## config.mk

```make
export PLATFORM = asap7
export DESIGN_NAME = dram_port_arbiter
export DESIGN_NICKNAME = d
export VERILOG_FILES = /design/src/rtl/dram_port_arbiter.sv
export SDC_FILE = /design/constraint.sdc
export NUM_CORES = 1
export LEC_CHECK = 0
export CAP_MARGIN = 15
export CORE_MARGIN = 1
export CORE_UTILIZATION = 57
export CORNER = WC
export DETAILED_ROUTE_END_ITERATION = 10
export DONT_BUFFER_PORTS = 1
export HOLD_SLACK_MARGIN = 10.0
export PLACE_DENSITY = 0.77
export SETUP_SLACK_MARGIN = 50.0
export SLEW_MARGIN = 20
export SYNTH_ARGS = -nofsm -noshare
export SYNTH_HDL_FRONTEND = slang
export SYNTH_SLANG_ARGS = --single-unit
```

## constraint.sdc

```tcl
# times in ps, capacitances in fF
create_clock -name i_clk -period 400 [get_ports i_clk]
set_input_delay 0 -clock i_clk [delete_from_list [all_inputs] [get_ports i_clk]]
set_output_delay 0 -clock i_clk [all_outputs]
set_load 3 [all_outputs]
```

## src/rtl/dram_port_arbiter.sv

```systemverilog
// -----------------------------------------------------------------------------
// dram_port_arbiter
//
// Shares one single-port synchronous DRAM macro (altsyncram style: address,
// data, rden, wren in; q out) among N_REQ core requesters. Requests are served
// round-robin, one memory access at a time. Each completed access returns a
// one-cycle acknowledge and, for reads, the read data.
//
// Access sequence per grant: IDLE -> ACCESS (enables high for one cycle) ->
// WAIT (READ_LAT cycles) -> DONE (o_ack pulse) -> IDLE.
//
// Ports
//   i_clk       system clock, rising edge
//   i_rst       synchronous active-high reset
//   i_req       per-requester request level
//   i_we        per-requester write enable (1 = write, 0 = read)
//   i_addr      packed addresses, requester k at [k*ADDR_W +: ADDR_W]
//   i_wdata     packed write data, requester k at [k*DATA_W +: DATA_W]
//   o_ack       one-hot, one-cycle completion pulse
//   o_rdata     read data, valid in the o_ack cycle of a read
//   o_busy      high whenever the arbiter is not idle
//   o_mem_addr  DRAM address
//   o_mem_data  DRAM write data
//   o_mem_rden  DRAM read enable
//   o_mem_wren  DRAM write enable
//   i_mem_q     DRAM read data
// -----------------------------------------------------------------------------
module dram_port_arbiter #(
    parameter int N_REQ    = 4,
    parameter int ADDR_W   = 16,
    parameter int DATA_W   = 8,
    parameter int READ_LAT = 1
) (
    input  logic                      i_clk,
    input  logic                      i_rst,
    input  logic [N_REQ-1:0]          i_req,
    input  logic [N_REQ-1:0]          i_we,
    input  logic [N_REQ*ADDR_W-1:0]   i_addr,
    input  logic [N_REQ*DATA_W-1:0]   i_wdata,
    output logic [N_REQ-1:0]          o_ack,
    output logic [DATA_W-1:0]         o_rdata,
    output logic                      o_busy,
    output logic [ADDR_W-1:0]         o_mem_addr,
    output logic [DATA_W-1:0]         o_mem_data,
    output logic                      o_mem_rden,
    output logic                      o_mem_wren,
    input  logic [DATA_W-1:0]         i_mem_q
);

    localparam int PTR_W = (N_REQ > 1) ? $clog2(N_REQ) : 1;
    // Counter holds READ_LAT-1 at most.
    localparam int CNT_W = $clog2(READ_LAT + 1);

    typedef enum logic [1:0] {
        ST_IDLE   = 2'd0,
        ST_ACCESS = 2'd1,
        ST_WAIT   = 2'd2,
        ST_DONE   = 2'd3
    } state_t;

    state_t              state_q,  state_d;
    logic [PTR_W-1:0]    ptr_q,    ptr_d;
    logic [N_REQ-1:0]    served_q, served_d;
    logic [CNT_W-1:0]    cnt_q,    cnt_d;
    logic [PTR_W-1:0]    sel_q,    sel_d;
    logic                we_q,     we_d;
    logic [N_REQ-1:0]    ack_q,    ack_d;
    logic [DATA_W-1:0]   rdata_q,  rdata_d;
    logic [ADDR_W-1:0]   maddr_q,  maddr_d;
    logic [DATA_W-1:0]   mdata_q,  mdata_d;
    logic                rden_q,   rden_d;
    logic                wren_q,   wren_d;

    logic [N_REQ-1:0]    eligible;
    logic [PTR_W:0]      pick;
    logic [PTR_W-1:0]    pick_idx;
    logic                pick_found;

    // Returns {found, index} of the first set bit of elig, scanning
    // ptr, ptr+1, ... modulo N_REQ. The loop runs downward and overwrites,
    // so the lowest offset from ptr wins.
    function automatic logic [PTR_W:0] rr_pick(input logic [N_REQ-1:0] elig,
                                               input logic [PTR_W-1:0] ptr);
        logic [PTR_W:0] res;
        int             idx;
        res = '0;
        for (int i = N_REQ - 1; i >= 0; i--) begin
            idx = int'(ptr) + i;
            if (idx >= N_REQ) begin
                idx = idx - N_REQ;
            end
            if (elig[idx[PTR_W-1:0]]) begin
                res = {1'b1, idx[PTR_W-1:0]};
            end
        end
        return res;
    endfunction

    // A requester already served stays masked until it drops i_req, so a
    // held-high request is never granted twice.
    assign eligible   = i_req & ~served_q;
    assign pick       = rr_pick(eligible, ptr_q);
    assign pick_found = pick[PTR_W];
    assign pick_idx   = pick[PTR_W-1:0];

    always_comb begin
        state_d  = state_q;
        ptr_d    = ptr_q;
        // Any requester sampled low loses its served mark on this edge.
        served_d = served_q & i_req;
        cnt_d    = cnt_q;
        sel_d    = sel_q;
        we_d     = we_q;
        ack_d    = '0;
        rdata_d  = rdata_q;
        maddr_d  = maddr_q;
        mdata_d  = mdata_q;
        rden_d   = 1'b0;
        wren_d   = 1'b0;

        case (state_q)
            ST_IDLE: begin
                if (pick_found) begin
                    sel_d   = pick_idx;
                    we_d    = i_we[pick_idx];
                    maddr_d = i_addr[int'(pick_idx)*ADDR_W +: ADDR_W];
                    mdata_d = i_wdata[int'(pick_idx)*DATA_W +: DATA_W];
                    wren_d  = i_we[pick_idx];
                    rden_d  = ~i_we[pick_idx];
                    state_d = ST_ACCESS;
                end
            end

            ST_ACCESS: begin
                // The DRAM samples on the edge closing this cycle.
                cnt_d   = CNT_W'(READ_LAT - 1);
                state_d = ST_WAIT;
            end

            ST_WAIT: begin
                if (cnt_q == '0) begin
                    if (!we_q) begin
                        rdata_d = i_mem_q;
                    end
                    ack_d[sel_q]    = 1'b1;
                    served_d[sel_q] = 1'b1;
                    ptr_d   = (sel_q == PTR_W'(N_REQ - 1)) ? '0 : sel_q + PTR_W'(1);
                    state_d = ST_DONE;
                end else begin
                    cnt_d = cnt_q - CNT_W'(1);
                end
            end

            ST_DONE: begin
                state_d = ST_IDLE;
            end

            default: begin
                state_d = ST_IDLE;
            end
        endcase
    end

    always_ff @(posedge i_clk) begin
        if (i_rst) begin
            state_q  <= ST_IDLE;
            ptr_q    <= '0;
            served_q <= '0;
            cnt_q    <= '0;
            sel_q    <= '0;
            we_q     <= 1'b0;
            ack_q    <= '0;
            rdata_q  <= '0;
            maddr_q  <= '0;
            mdata_q  <= '0;
            rden_q   <= 1'b0;
            wren_q   <= 1'b0;
        end else begin
            state_q  <= state_d;
            ptr_q    <= ptr_d;
            served_q <= served_d;
            cnt_q    <= cnt_d;
            sel_q    <= sel_d;
            we_q     <= we_d;
            ack_q    <= ack_d;
            rdata_q  <= rdata_d;
            maddr_q  <= maddr_d;
            mdata_q  <= mdata_d;
            rden_q   <= rden_d;
            wren_q   <= wren_d;
        end
    end

    assign o_ack      = ack_q;
    assign o_rdata    = rdata_q;
    assign o_busy     = (state_q != ST_IDLE);
    assign o_mem_addr = maddr_q;
    assign o_mem_data = mdata_q;
    assign o_mem_rden = rden_q;
    assign o_mem_wren = wren_q;

endmodule
```

==> qor.yml, run 1 <==
outcome: "finished with violations"
violations: "negative hold slack, negative setup slack"
p_sw_mw: 0.1176
yosys_warnings: 1
netlist_area_sq_um: 44.48
grt.total_usage_pct: 11.70
cts_buffer_depth: 2
drtIter0Drc: 148
setup-violations-final: 28
p_sw_share_pct: 33.35
vias_per_cell: 7.125
cts_root_buffer: "BUFx2"
worstPathArrival_ps: 509
antenna_cells: 0
postRouteAntennaNets: 0
syn_nets: 488
fin_total_pwr_mw: 0.3525
m3WireLength_um: 738
die_h_um: 10.83
wl_per_cell_um: 2.188
clock_sinks: 49
initial_core_util_pct: 58.49
final_common_cell: "BUFx2"
worst_slew_pin_slew_ps: 110.9
critPathLaunchType: "register"
syn2layout_area_growth_pct: 50.60
syn_area_per_cell_sq_um: 0.1189
yosysSeqAreaShare_pct: 32.12
hpwlAfterDp_um: 789.2
yosysUniqueCellTypes: 32
grt_max_degree: 19
drt_wl_total_um: 1490
setup_tns_ps: -958.4
crit_path_max_fanout: 16
finalCriticalPeriod_ps: 444.6
p_leak_nw: 877.0
coreArea_sq_um: 76.05
nNetsFinal: 730
path_clk_slew_ps: 70
crit_required_ps: 464
vdd_drop_max_uv: 2392
drive_gt1_share_pct: 63.37
fin_skew_ps: 10.05
crit_type: "register to register"
cts_made_buffers: 5
ys_ff_latch: 49
critPathCaptureType: "register"
final_cell_mix: "BUFx2, DFFHQNx1, INVx1, AND2x2, OR3x1"
p_int_mw: 0.2340
layout_setup_ws_ps: -44.60
synthCells: 374
cp_slowest_cell: "DFFHQNx1"
seq_power_share_pct: 39.5
whs_ps: -19.29
slew_headroom_pct: 65.34
drv_cap: 0
io_buffers: 0
rsz0062_at_grt: "yes"
place_ws_ps: -21.25
drc: 0
cts_tree: "done"
worstPathCellList: "AND2x2 > AND3x1 > AO211x2 > BUFx6f > OR3x1 > AND4x1 > AO22x1"
grt_pass1_vias: 3933
drv_slew: 0
min_period_over_period_pct: 111.1
hp-class: "input port to register"
dieWidth_um: 10.83
powerDensity_nw_per_um2: 5261
routabilityCongestion: 0.5453
vias: 4852
ctsHtreeMaxLevel: 2
p_clk_share_pct: 14.7
ioPinCount: 153
hold_viol: 13
power_frac_comb_pct: 45.8
dieArea_sq_um: 117.4
m2Wirelength_um: 441
max_freq_mhz: 2249
wl_m4_um: 191
cpPeakStageDelay_ps: 109
clock_latency_ps: 88
grt_pass1_wl_um: 1829
grt.overflow.total: 0
drt_first_pass_iters: 4
num_rows: 32
==> per-layer routing <==
metal	GRT usage (%)	up-vias	part of all wire, %
M7	0	-	0
M6	0	0	0
M5	6.528	0	8.0
M4	5.015	106	13
M3	22.61	481	50
M2	23.40	2477	30
M1	-	1788	-
==> registers in the layout, summed over array words and instances, names as in the netlist, 2 cells and up <==
| name | flops |
|---|---|
| sel_q | 2 |
| o_ack | 4 |
| served_q | 4 |
| o_rdata | 8 |
| state_q | 2 |
| ptr_q | 2 |
| o_mem_addr | 16 |
| o_mem_data | 8 |
==> critical path: cells and delay by family (launching register included) <==
| family | cells | cell delay [ps] |
|---|---|---|
| AND/OR/NAND/NOR | 4 | 177 |
| flip-flops | 1 | 109 |
| AO/OA/AOI/OAI | 2 | 89 |
| buffers and inverters | 1 | 40 |
==> synth_stat cells (all sizes together) <==
cell type	n	area share [%]
AND2	53	10
DFFHQN	49	32
INV	48	4.8
BUF	35	6.9
OR3	29	5.7
OA21	26	6.0
AO21	24	4.7
AO221	17	5.6
NAND2	17	3.3
AND4	11	2.6
AO22	11	3.3
OA211	11	2.9
OR4	11	2.5
AND3	10	2.0
NOR2	6	1.2
AO32	4	1.0
AOI211	2	0.79
AOI221	2	0.92
AO211	1	0.52
AO222	1	0.39
AO31	1	0.52
AOI22	1	0.33
NAND3	1	0.66
OAI22	1	0.33
OR2	1	0.20
XOR2	1	0.36
==> final timing paths <==
kind                                   from              to  slack (ps)  cells past startpoint
worst min register to register         we_q            we_q         108                      2
worst min-delay path             i_addr[44]  o_mem_addr[12]         -19                      3
worst max register to register  served_q[2]   o_mem_data[1]         -45                      7
worst max-delay path            served_q[2]   o_mem_data[1]         -45                      7
==> power groups by stage <==
| stage | logic [mW] | registers [mW] | clock network [mW] |
|---|---|---|---|
| after floorplan | 0.103 | 0.143 | 0 |
| after CTS | 0.132 | 0.139 | 0.0519 |
| after global routing | 0.166 | 0.140 | 0.0548 |
| after detailed placement | 0.111 | 0.144 | 0 |
| after global placement | 0.111 | 0.144 | 0 |
| final | 0.161 | 0.139 | 0.0518 |
==> timing repair <==
item,CTS,global route
gates cloned,3,6
setup buffers,5,8
pin swaps,9,26
endpoints found under the hold margin,49,38
resized for setup,17,28
setup endpoints to repair,29,39
hold buffers,101,114
==> area by class of cell <==
class,count,area [sq um]
multi-input combinational,246,26.73
timing repair buffer,266,21.37
sequential,49,14.29
fill,261,9.054
inverter,48,2.129
tap,64,1.866
clock buffer,6,0.4374
clock inverter,2,0.1750
==> metrics by stage <==
stage,utilization [%],cells,area (sq um)
floorplan,-,374,45.64
global placement,61.87,436,47.05
detailed placement,61.87,436,47.05
CTS,74.00,553,56.28
global route,88.09,681,67.00
finish,88.09,681,67.00
==> cell families (layout without fill, tap and decap cells) <==
group / Yosys count / after routing / share of synthesized area [%]
xor+xnor: 1 / 1 / 0.3605
buf+inv: 83 / 322 / 11.67
compound gates: 102 / 102 / 27.30
simple gates: 139 / 143 / 28.55
flops: 49 / 49 / 32.12
Power figures use the tool's default switching activity.
==> run 2, diff against run 1 <==
--- a/config.mk
+++ b/config.mk
@@ -14,6 +14,7 @@
 export HOLD_SLACK_MARGIN = 10.0
 export PLACE_DENSITY = 0.77
 export SETUP_SLACK_MARGIN = 50.0
+export SKIP_LAST_GASP = 1
 export SLEW_MARGIN = 20
 export SYNTH_ARGS = -nofsm -noshare
 export SYNTH_HDL_FRONTEND = slang
==> run 2 against run 1 <==
Net effect: die area stayed put; power up 0.20%; clock-buffer cell count stayed put; flip-flop and latch count unchanged; the run still ends with negative hold slack, negative setup slack unresolved; sequential power hardly changed; clock power hardly changed; register-to-register slack is essentially flat; maximum frequency fell by 0.18%; combinational power about the same.
==> qor.yml, run 2 (synthesis results as in run 1) <==
path_clk_slew_ps: 71  # +2 ps
dieWidth_um: 10.83  # unchanged
grt_pass1_wl_um: 1830  # about the same
layout_setup_ws_ps: -45.39  # -0.7923 ps
use_m4_pct: 5.015  # unchanged
cts_root_buffer: "BUFx2"
m3WireLength_um: 757  # +2.6%
clock_sinks: 49  # unchanged
vias_per_cell: 7.146  # +0.30%
fillers: 269  # +3.1%
postRouteAntennaNets: 0  # unchanged
fin_skew_ps: 10.28  # +0.2330 ps
grt.total_usage_pct: 11.70  # unchanged
whs_ps: -11.40  # +7.893 ps
grt_busiest_layer: "M2"
ctsHtreeMaxLevel: 2  # unchanged
cts_made_buffers: 5  # unchanged
drc: 0  # unchanged
drtIter0Drc: 170  # +15%
critPathLaunchType: "register"
min_period_over_period_pct: 111.3  # +0.20 points
hp-class: "input port to register"
final_cell_mix: "BUFx2, DFFHQNx1, INVx1, AND2x2, OR3x1"
outcome: "finished with violations"
finalCriticalPeriod_ps: 445.4  # +0.7923 ps
design_area_sq_um: 67.20  # +0.30%
grt_use_m3_pct: 22.76  # +0.15 points
clock_latency_ps: 87  # about the same
initial_core_util_pct: 58.49  # unchanged
max_freq_mhz: 2245  # -0.18%
drv_cap: 0  # unchanged
crit_required_ps: 488  # +24 ps
drv_slew: 0  # unchanged
place_ws_ps: -21.25  # unchanged
hold_viol: 11  # -2
nNetsFinal: 733  # +0.41%
drive_gt1_share_pct: 63.55  # +0.18 points
die_h_um: 10.83  # unchanged
p_leak_nw: 879.6  # +0.30%
vias: 4888  # +0.74%
worstPathArrival_ps: 533  # +25 ps
place_area_sq_um: 47.05  # unchanged
grt.m2_usage_pct: 23.40  # unchanged
cts_tree: "done"
crit_path_max_fanout: 6  # -10
grt_pass1_vias: 3930  # -0.076%
ioPinCount: 153  # unchanged
drt_first_pass_iters: 4  # unchanged
final_common_cell: "BUFx2"
cts_buffer_depth: 2  # unchanged
crit_type: "register to register"
io_buffers: 0  # unchanged
coreArea_sq_um: 76.05  # unchanged
m2Wirelength_um: 439  # -0.45%
antenna_cells: 0  # unchanged
drt_wl_total_um: 1532  # +2.8%
num_rows: 32  # unchanged
powerDensity_nw_per_um2: 5256  # -0.10%
hpwlAfterDp_um: 789.2  # unchanged
routabilityCongestion: 0.5453  # unchanged
grt_max_degree: 19  # unchanged
syn2layout_area_growth_pct: 51.06
wl_per_cell_um: 2.240  # +2.4%
setup-violations-final: 28  # unchanged
largest_register_ff_count: 16  # unchanged
dieArea_sq_um: 117.4  # unchanged
grt.overflow.total: 0  # unchanged
final_cells: 684  # +0.44%
worst_slew_pin_slew_ps: 114.3  # +3.395 ps
violations: "negative hold slack, negative setup slack"
critPathCaptureType: "register"
vdd_drop_max_uv: 2388  # -0.17%
slew_headroom_pct: 64.28  # -1.1 points
place_inst: 436  # unchanged
rsz0062_at_grt: "yes"
fin_total_pwr_mw: 0.3532  # +0.20%
wl_m4_um: 208  # +8.9%
run 2: changes by cell type in the layout (fill, tap and decap cells not counted):
cell,delta
BUFx2,+4
BUFx3,-1
run 2: per-stage QoR:
stage / TNS, ps / hold slack (ps) / utilization, %
CTS: -661.3 / -57.88 / 73.98
floorplan: -771.6 / 12.73 / -
detailed placement: -468.1 / 13.67 / 61.87
global route: -1305 / -14.74 / 88.36
global placement: -291.4 / 13.14 / 61.87
finish: -1005 / -11.40 / 88.36
run 2: final timing paths:
path                                  start             end  slack [ps]  cells past startpoint
worst max register to register  served_q[3]   o_mem_data[7]         -45                      7
worst max-delay path            served_q[3]   o_mem_data[7]         -45                      7
worst min-delay path             i_addr[28]  o_mem_addr[12]         -11                      3
worst min register to register     sel_q[1]        o_ack[1]         106                      1
run 2: cell type report:
cell class                      count  area (sq um)  share of cell area [%]
Sequential cell                    49         14.29                   21.26
Clock inverter                      2        0.1750                  0.2604
Tap cell                           64         1.866                   2.777
Multi-Input combinational cell    246         26.73                   39.77
Clock buffer                        6        0.4374                  0.6509
Timing Repair Buffer              269         21.58                   32.11
Inverter                           48         2.129                   3.168
run 2: metal layers:
layer  part of all wire [%]  up-vias
M1                        -     1794
M7                        0        -
M5                      8.2        2
M4                       14      117
M6                        0        0
M3                       49      525
M2                       29     2450
run 2: repair_timing:
action,CTS,global route
pin swaps,7,22
cloned,3,6
hold buffers,101,115
setup endpoints to repair,29,39
resized for setup,16,27
setup buffers,5,10
hold endpoints to repair,49,38
run 2: report_power, final:
part	leakage, nW	internal (mW)	switching (mW)	total, mW
Sequential	132	0.134	0.00547	0.139
Combinational	739	0.0862	0.0752	0.162
Clock	8.49	0.0144	0.0373	0.0517
run 2: worst max-delay path, stage by stage (launching register included):
cell      delay [ps]
DFFHQNx1         111
AND2x2            47
OR4x1             73
AND3x4            57
BUFx6f            33
OR4x1             56
AND4x1            28
AO22x1            38
==> run 3, diff against run 2 <==
--- a/config.mk
+++ b/config.mk
@@ -9,6 +9,7 @@
 export CORE_MARGIN = 1
 export CORE_UTILIZATION = 57
 export CORNER = WC
+export CTS_BUF_LIST = BUFx4_ASAP7_75t_R BUFx8_ASAP7_75t_R BUFx16f_ASAP7_75t_R
 export DETAILED_ROUTE_END_ITERATION = 10
 export DONT_BUFFER_PORTS = 1
 export HOLD_SLACK_MARGIN = 10.0
==> run 3 against run 2 <==
Net effect: the flow still finishes with violations (negative hold slack, negative setup slack); clock power grew 17%; die area stayed put; final area decreased by 4.8%; critical path depth unchanged; maximum frequency up 1.5%; global-route usage shrank 0.33 points; clock skew fell by 4.2 ps; cell count down 3.5%; largest cell class unchanged.
==> qor.yml, run 3 (synthesis results as in run 1) <==
outcome: "finished with violations"
violations: "negative hold slack, negative setup slack"
drt_first_pass_iters: 4  # unchanged
min_period_over_period_pct: 109.7  # -1.6 points
cp.depth: 7  # unchanged
path_clk_slew_ps: 42  # -29 ps
ctsHtreeMaxLevel: 2  # unchanged
cp_slowest_cell: "DFFHQNx1"
reg2reg_to: "o_mem_data[3]"
design_area_sq_um: 63.99  # -4.8%
drive_gt1_share_pct: 61.58  # -2.0 points
cts_tree: "done"
coreArea_sq_um: 76.05  # unchanged
dieWidth_um: 10.83  # unchanged
worstHoldStart: "i_addr[28]"
max_freq_mhz: 2278  # +1.5%
io_buffers: 0  # unchanged
cp_num_buf_inv: 1  # unchanged
worst_slew_pin_slew_ps: 110.2  # -4.143 ps
p_leak_nw: 800.4  # -9.0%
worstReg2RegStart: "served_q[0]"
hp-class: "input port to register"
drt_wl_total_um: 1418  # -7.4%
nNetsFinal: 709  # -3.3%
fin_skew_ps: 6.082  # -4.203 ps
crit_path_max_fanout: 13  # +7
worstPathCellList: "AND4x2 > AO31x2 > AO211x2 > BUFx3 > AND2x2 > OA21x2 > AO221x1"
grt_pass1_wl_um: 1785  # -2.5%
powerDensity_nw_per_um2: 5411  # +3.0%
dieArea_sq_um: 117.4  # unchanged
vias_per_cell: 6.979  # -2.3%
slew_headroom_pct: 65.58  # +1.3 points
grt_max_degree: 27  # +8
whs_ps: -4.819  # +6.579 ps
hold_viol: 1  # -10
r2r_cells: 7  # unchanged
critPathLaunchType: "register"
hpwlAfterDp_um: 789.2  # unchanged
final_cell_mix: "BUFx2, DFFHQNx1, INVx1, AND2x2, OR3x1"
grt.overflow.total: 0  # unchanged
routabilityCongestion: 0.5453  # unchanged
cts_made_buffers: 5  # unchanged
crit_type: "register to register"
fin_util_pct: 84.14  # -4.2 points
grt.total_usage_pct: 11.37  # -0.33 points
place_area_sq_um: 47.05  # unchanged
largest_register_ff_count: 16  # unchanged
vias: 4606  # -5.8%
grt_pass1_vias: 3882  # -1.2%
clock_sinks: 49  # unchanged
cpLargestDelayFamily: "compound AO/OA/AOI/OAI gates"
worstHoldEndpoint: "o_mem_addr[12]"
drv_slew: 0  # unchanged
drv_cap: 0  # unchanged
setup-violations-final: 26  # -7.1%
vdd_drop_max_uv: 1894  # -21%
num_rows: 32  # unchanged
ioPinCount: 153  # unchanged
cpPeakStageDelay_ps: 105  # -6 ps
antenna_cells: 0  # unchanged
finalCriticalPeriod_ps: 438.9  # -6.476 ps
cts_root_buffer: "BUFx4"
rsz0062_at_grt: "yes"
min_path_cells: 3  # unchanged
wl_per_cell_um: 2.148  # -4.1%
postRouteAntennaNets: 0  # unchanged
initial_core_util_pct: 58.49  # unchanged
cts_buffer_depth: 2  # unchanged
drtIter0Drc: 187  # +10%
startpoint: "served_q[0]"
final_common_cell: "BUFx2"
layout_setup_ws_ps: -38.92  # +6.476 ps
clock_latency_ps: 84  # -3 ps
r2r_slack_ps: -39  # +6 ps
syn2layout_area_growth_pct: 43.85
worstPathArrival_ps: 502  # -31 ps
critPathCaptureType: "register"
crit_required_ps: 463  # -25 ps
die_h_um: 10.83  # unchanged
drc: 0  # unchanged
==> run 3: cell count changes in the layout (fill, tap and decap cells not counted), moves of 2 or more <==
| cell | change |
|---|---|
| BUFx2 | -15 |
| AND3x4 | -2 |
| BUFx6f | -10 |
| AND2x4 | -2 |
| BUFx12f | -2 |
| BUFx4 | +6 |
==> run 3: tightest hold or removal path, stage by stage <==
cell,delay [ps]
OR4x1,47
AND4x1,26
AO22x1,30
==> run 3: worst max-delay path by stage <==
| stage | endpoint | slack, ps |
|---|---|---|
| after floorplan | o_mem_addr[12] | -31 |
| after global placement | o_mem_addr[9] | -14 |
| after detailed placement | o_mem_addr[12] | -21 |
| after CTS | o_mem_addr[12] | -29 |
| after global routing | o_mem_addr[11] | -50 |
| final | o_mem_data[3] | -39 |
==> run 3: what timing repair did <==
action                                  CTS  global route
gates cloned                              0             2
endpoints found under the setup margin   29            37
resized for setup                         1             8
pin swaps                                 0             5
hold endpoints to repair                 45            27
hold buffers                            101           111
setup buffers                             2             0
==> run 3: cell type report <==
class | instances | area, sq um
clock inverter | 2 | 0.1750
sequential | 49 | 14.29
tap | 64 | 1.866
multi-input combinational | 243 | 26.01
timing repair buffer | 248 | 18.91
clock buffer | 6 | 0.6124
fill | 292 | 12.06
inverter | 48 | 2.129
==> run 3: through the flow <==
| step | instances | TNS [ps] | power [mW] | setup slack, ps | hold WS (ps) |
|---|---|---|---|---|---|
| 2_1_floorplan | 374 | -771.6 | 0.2463 | -30.76 | 12.73 |
| 3_3_place_gp | 436 | -291.4 | 0.2543 | -13.92 | 13.14 |
| 3_5_place_dp | 436 | -468.1 | 0.2551 | -21.25 | 13.67 |
| 4_1_cts | 547 | -593.0 | 0.3257 | -29.04 | -48.59 |
| 5_1_grt | 660 | -1116 | 0.3554 | -49.85 | -5.865 |
| 6_report | 660 | -796.1 | 0.3463 | -38.92 | -4.819 |
==> run 3: report_power, final <==
group          switching, mW  leakage [nW]  internal [mW]
combinational         0.0699           656         0.0758
clock                 0.0371          12.7         0.0234
sequential           0.00579           132          0.133
total                  0.113           800          0.233
==> run 3: routing by layer <==
layer,wire length (um),GRT usage [%],up-vias
M7,0,0,-
M6,0,0,0
M5,113,5.938,0
M4,190,4.681,103
M3,708,22.12,463
M2,406,23.10,2297
M1,-,-,1743
